**src/rtl/lpc_pkg.sv**
```systemverilog
// ---------------------------------------------------------------------------
// lpc_pkg
//   Constants, state encoding and saturation helper shared by the LPC
//   front-end blocks (autocorr and its MAC datapath).
// ---------------------------------------------------------------------------
package lpc_pkg;

    localparam int N_SAMPLES = 240;  // samples per analysis frame
    localparam int ORDER     = 10;   // LPC order; lags 0..ORDER
    localparam int FRAC      = 16;   // fractional bits of samples and r
    localparam int S_AW      = 8;    // sample address width
    localparam int R_AW      = 11;   // r address width (matches levinson r_rsel)
    localparam int ACC_W     = 72;   // accumulator width, headroom for 256 products
    localparam int WNC_SHIFT = 10;   // white-noise correction adds v/1024

    typedef enum logic [2:0] {
        IDLE  = 3'd0,
        CLEAR = 3'd1,
        MAC   = 3'd2,
        WRITE = 3'd3,
        FIN   = 3'd4
    } autocorr_state_t;

    localparam logic signed [ACC_W-1:0] SAT_MAX = 72'sd2147483647;
    localparam logic signed [ACC_W-1:0] SAT_MIN = -72'sd2147483648;

    // Clamp a wide signed value into the signed 32-bit range.
    function automatic logic [31:0] sat32(input logic signed [ACC_W-1:0] v);
        logic [31:0] r;
        if (v > SAT_MAX) begin
            r = 32'h7FFF_FFFF;
        end else if (v < SAT_MIN) begin
            r = 32'h8000_0000;
        end else begin
            r = v[31:0];
        end
        return r;
    endfunction

endpackage

```
**src/rtl/autocorr_mac.sv**
```systemverilog
// ---------------------------------------------------------------------------
// autocorr_mac
//   Multiply-accumulate datapath for one autocorrelation lag. Holds the
//   72-bit signed accumulator and presents the scaled, saturated result.
// Ports
//   clk      in   clock, rising edge
//   reset    in   asynchronous active-low reset
//   clear    in   zero the accumulator at the next edge
//   enable   in   add op_a*op_b at the next edge
//   wnc      in   add acc/1024 conditioning to the result (lag 0 only)
//   op_a     in   32-bit signed sample x[n]
//   op_b     in   32-bit signed sample x[n-k]
//   result   out  sat32((acc >>> FRAC) [+ correction])
// ---------------------------------------------------------------------------
module autocorr_mac
    import lpc_pkg::*;
(
    input  logic               clk,
    input  logic               reset,
    input  logic               clear,
    input  logic               enable,
    input  logic               wnc,
    input  logic signed [31:0] op_a,
    input  logic signed [31:0] op_b,
    output logic        [31:0] result
);

    logic signed [ACC_W-1:0] acc_q;
    logic signed [ACC_W-1:0] acc_d;
    logic signed [63:0]      prod;
    logic signed [ACC_W-1:0] acc_shr;
    logic signed [ACC_W-1:0] res_v;

    always_comb begin
        // Operands are sign-extended explicitly so the multiply is a true
        // 64-bit signed product.
        prod  = $signed({{32{op_a[31]}}, op_a}) * $signed({{32{op_b[31]}}, op_b});
        acc_d = acc_q;
        if (clear) begin
            acc_d = '0;
        end else if (enable) begin
            acc_d = acc_q + $signed({{(ACC_W-64){prod[63]}}, prod});
        end
    end

    always_ff @(posedge clk or negedge reset) begin
        if (!reset) begin
            acc_q <= '0;
        end else begin
            acc_q <= acc_d;
        end
    end

    always_comb begin
        acc_shr = acc_q >>> FRAC;
        // acc_shr occupies at most 56 bits, so the correction cannot wrap.
        res_v   = acc_shr;
        if (wnc) begin
            res_v = acc_shr + (acc_shr >>> WNC_SHIFT);
        end
        result  = sat32(res_v);
    end

endmodule

```
**src/rtl/autocorr.sv**
```systemverilog
// ---------------------------------------------------------------------------
// autocorr
//   Computes autocorrelation lags r[0..ORDER] of one frame held in the sample
//   register file and writes them to the r register file read by levinson.
//   Per lag: CLEAR (1 cycle), MAC (N_SAMPLES-k cycles), WRITE (1 cycle);
//   FIN pulses done once all lags are written.
// Ports
//   clk, reset        clock; asynchronous active-low reset
//   start             frame request, accepted only in IDLE
//   ready             1 = idle / r valid (also high in FIN)
//   done              one-cycle pulse after r[ORDER] is written
//   s_rsel0/s_r0      sample port 0, x[n] (combinational read)
//   s_rsel1/s_r1      sample port 1, x[n-k] (combinational read)
//   r_we/r_wsel/r_w   r register file write port
// Configuration
//   AUTOCORR_WNC_EN   when defined, r[0] gets +1/1024 white-noise correction
// ---------------------------------------------------------------------------
module autocorr
    import lpc_pkg::*;
(
    input  logic            clk,
    input  logic            reset,
    input  logic            start,
    output logic            ready,
    output logic            done,
    output logic [S_AW-1:0] s_rsel0,
    input  logic [31:0]     s_r0,
    output logic [S_AW-1:0] s_rsel1,
    input  logic [31:0]     s_r1,
    output logic            r_we,
    output logic [R_AW-1:0] r_wsel,
    output logic [31:0]     r_w
);

    autocorr_state_t state_q, state_d;
    logic [R_AW-1:0] k_q, k_d;
    logic [S_AW-1:0] n_q, n_d;
    logic            mac_clear;
    logic            mac_en;
    logic            wnc;
    logic [31:0]     mac_result;

`ifdef AUTOCORR_WNC_EN
    assign wnc = (k_q == '0);
`else
    assign wnc = 1'b0;
`endif

    autocorr_mac u_mac (
        .clk    (clk),
        .reset  (reset),
        .clear  (mac_clear),
        .enable (mac_en),
        .wnc    (wnc),
        .op_a   (s_r0),
        .op_b   (s_r1),
        .result (mac_result)
    );

    always_comb begin
        state_d   = state_q;
        k_d       = k_q;
        n_d       = n_q;
        ready     = 1'b0;
        done      = 1'b0;
        r_we      = 1'b0;
        r_wsel    = '0;
        r_w       = '0;
        s_rsel0   = '0;
        s_rsel1   = '0;
        mac_clear = 1'b0;
        mac_en    = 1'b0;
        case (state_q)
            IDLE: begin
                ready = 1'b1;
                if (start) begin
                    k_d     = '0;
                    state_d = CLEAR;
                end
            end
            CLEAR: begin
                mac_clear = 1'b1;
                n_d       = S_AW'(k_q);   // first product is x[k]*x[0]
                state_d   = MAC;
            end
            MAC: begin
                mac_en  = 1'b1;
                s_rsel0 = n_q;
                s_rsel1 = n_q - S_AW'(k_q);
                n_d     = n_q + 1'b1;
                if (n_q == S_AW'(N_SAMPLES - 1)) begin
                    state_d = WRITE;
                end
            end
            WRITE: begin
                r_we   = 1'b1;
                r_wsel = k_q;
                r_w    = mac_result;
                if (k_q == R_AW'(ORDER)) begin
                    state_d = FIN;
                end else begin
                    k_d     = k_q + 1'b1;
                    state_d = CLEAR;
                end
            end
            FIN: begin
                // start is deliberately not sampled here; a held start
                // launches the next frame from IDLE.
                ready   = 1'b1;
                done    = 1'b1;
                state_d = IDLE;
            end
            default: begin
                state_d = IDLE;
            end
        endcase
    end

    always_ff @(posedge clk or negedge reset) begin
        if (!reset) begin
            state_q <= IDLE;
            k_q     <= '0;
            n_q     <= '0;
        end else begin
            state_q <= state_d;
            k_q     <= k_d;
            n_q     <= n_d;
        end
    end

endmodule

```
**config.mk**
```make
export PLATFORM = asap7
export DESIGN_NAME = autocorr
export DESIGN_NICKNAME = d
export VERILOG_FILES = /design/src/rtl/lpc_pkg.sv /design/src/rtl/autocorr_mac.sv /design/src/rtl/autocorr.sv
export SDC_FILE = /design/constraint.sdc
export NUM_CORES = 2
export LEC_CHECK = 0
export ABC_AREA = 1
export BUFFER_PORTS_ARGS = -buffer_cell BUFx2_ASAP7_75t_R
export CAP_MARGIN = 10
export CORE_MARGIN = 1
export CORE_UTILIZATION = 60
export CORNER = TC
export DETAILED_ROUTE_END_ITERATION = 10
export PLACE_DENSITY_LB_ADDON = 0.05
export SYNTH_ARGS = -nofsm -noshare
export SYNTH_HDL_FRONTEND = slang
export SYNTH_SLANG_ARGS = --single-unit
```
**constraint.sdc**
```tcl
# times in ps, capacitances in fF
create_clock -name clk -period 3310 [get_ports clk]
set_input_delay 331 -clock clk [delete_from_list [all_inputs] [get_ports clk]]
set_output_delay 331 -clock clk [all_outputs]
set_load 1 [all_outputs]
```
==> results_dict.tcl <==
set metrics [dict create \
    run_status "completed" \
    die_w_um 35.08 \
    clk_latency_ps 60 \
    drc 0 \
    clkTransAtPathRegs_ps 20 \
    fmax_mhz 632.3 \
    min_from "u_mac.acc_q[37]" \
    grt_pass1_wl_um 23160 \
    synthTopCellsByCount "INVx1, FAx1, AND2x2" \
    grt_usage 0.1461 \
    rows 122 \
    crit_type "in -> reg" \
    grt_pass1_vias 44500 \
    hold_viol_final 0 \
    slew_headroom 0.1947 \
    finalWirelength_um 14210 \
    critPathMaxFanout 34 \
    min_path_type "reg -> reg" \
    setup_tns_ps 0 \
    r2r_start "u_mac.acc_q[25]" \
    cp-startpoint "s_r1[8]" \
    vias 44630 \
    worst_pin_slew_ps 257.7 \
    drive_gt1_frac 0.2903 \
    die_y_um 35.08 \
    finalSetupViolCount 0 \
    rsz0062_at_grt "false" \
    ant_nets 0 \
    cts_num_sinks 94 \
    ys.flop_type "DFFASRHQNx1" \
    dr.pass1.iters 4 \
    io_buffers 128 \
    cts-root-buf "BUFx8" \
    htree_levels 3 \
    async_flop_share 1.000 \
    crit_top_cell "FAx1" \
    cp_top_family "adder cells" \
    cts_buffers 9 \
    ios 129 \
    cp_num_buf_inv 6 \
    synth.distinct_cells 40 \
    initial_core_util 0.6031 \
    coreArea_sq_um 1089 \
    cts_tree "done" \
    area_growth_syn_to_layout_pct 1.379 \
    synth_cells 6211 \
    synth.area.top_cells "FAx1, AND2x2, INVx1" \
    grt_start_max_net_pins 69 \
    synth_top_area_frac 0.3488 \
    die_area_sq_um 1230 \
    fin_crit_sh 0.4778 \
    grt_remaining_overflow 0 \
    cts.path.max_buffers 2 \
    ys_seq_area_frac 0.05428 \
    syn_avg_cell_area_sq_um 0.1057 \
    ys_ff_latch 94 \
    final_util 0.6114 \
    post-route-min-period_ps 1581 \
    yosys.area.top_type "FAx1" \
    endpoint_kind "flop" \
    drt_iter0_drc 729 \
    yosys_warnings 1 \
    slew_viol_final 0 \
    clock_skew_ps 4.832 \
    crit_arrival_ps 1621 \
    cp.required_ps 3350 \
    num_antenna_cells 0 \
    routabilityCongestion 0.6284 \
    hold_buffers 0 \
    crit_slowest_cell "FAx1" \
    vias_per_cell 6.834 \
    startpoint_type "input port" \
    critPathMaxStageDelay_ps 261 \
    routedWlPerCell_um 2.177 \
    yosys.cell_count.top_type "INVx1" \
    num-nets-final 7408 \
    netlist_area_sq_um 656.5 \
    post-dp-hpwl_um 12390 \
    cts_resized 0 \
    cap_violations 0 \
    cts_setup_buffers 0 \
]
## logic make-up after synthesis
family | Yosys count | synth area share
AOI/OAI and AO/OA | 649 | 0.1021
xor gates and xnor gates | 425 | 0.1038
adders and majority gates | 1135 | 0.3514
buffers and inverters | 2205 | 0.1593
DFF | 94 | 0.05428
other | 1 | 0.00006662
and+or+nand+nor | 1702 | 0.2290
## placed cells by master (no fill, tap or decap), types with 64 or more instances in the layout
| cell | instances |
|---|---|
| INVx1 | 1928 |
| BUFx2 | 127 |
| NOR2x1 | 276 |
| AO21x1 | 317 |
| OA21x2 | 64 |
| AOI21x1 | 75 |
| AND2x2 | 1079 |
| OAI21x1 | 97 |
| XOR2x2 | 367 |
| NAND2x1 | 241 |
| DFFASRHQNx1 | 94 |
| TIEHIx1 | 94 |
| FAx1 | 1122 |
## worst register-to-register path: cells and delay by family, from the launching register on
family          cells  stage delay [ps]
fa+ha+maj           8              480
compound gates      9              240
buf+inv             6              125
flops               1               83
xor+xnor            1               58
## registers in the layout, summed over array words and instances (netlist names)
register	count
u_mac.acc_q	72
k_q	11
state_q	3
n_q	8
## metrics by stage
step	instance area (sq um)	worst slack [ps]	hold WS (ps)	cells
global route	665.6	1691	58.48	6530
floorplan	660.6	1822	55.85	6304
detailed placement	663.1	1695	57.39	6514
global placement	663.1	1704	57.36	6514
finish	665.6	1729	57.56	6530
CTS	665.6	1761	57.27	6530
## routing by layer
| metal | part of all wire | wire [um] | global-route usage | vias up |
|---|---|---|---|---|
| M1 | - | - | - | 15030 |
| M2 | 0.32 | 4501 | 0.3240 | 26920 |
| M3 | 0.57 | 8140 | 0.3421 | 2484 |
| M4 | 0.090 | 1282 | 0.01863 | 196 |
| M5 | 0.020 | 288 | 0.01810 | 0 |
| M6 | 0 | 0 | 0 | 0 |
| M7 | 0 | 0 | 0 | - |
## worst paths after layout
check | slack [ps] | endpoint | cells past startpoint
setup / recovery | 1729 | u_mac.acc_q[69] | 25
hold / removal | 58 | u_mac.acc_q[37] | 1
setup reg to reg | 2301 | u_mac.acc_q[68] | 24
hold reg to reg | 58 | u_mac.acc_q[37] | 1
max in group asynchronous | 2864 | u_mac.acc_q[6] | 2
min in group asynchronous | 285 | u_mac.acc_q[64] | 1
## final cells by class
type,count,area (sq um)
clock buffers,10,1.779
clock inverters,6,0.7290
fillers,6575,423.0
inverters,1937,84.90
multi-input cells,3911,516.2
flip-flops and latches,94,35.63
well taps,306,8.923
tie cells,94,4.112
repair buffers,172,13.25
Power is not shown: default switching activity piles up to over one toggle a cycle in this logic, so the estimate is an artifact.
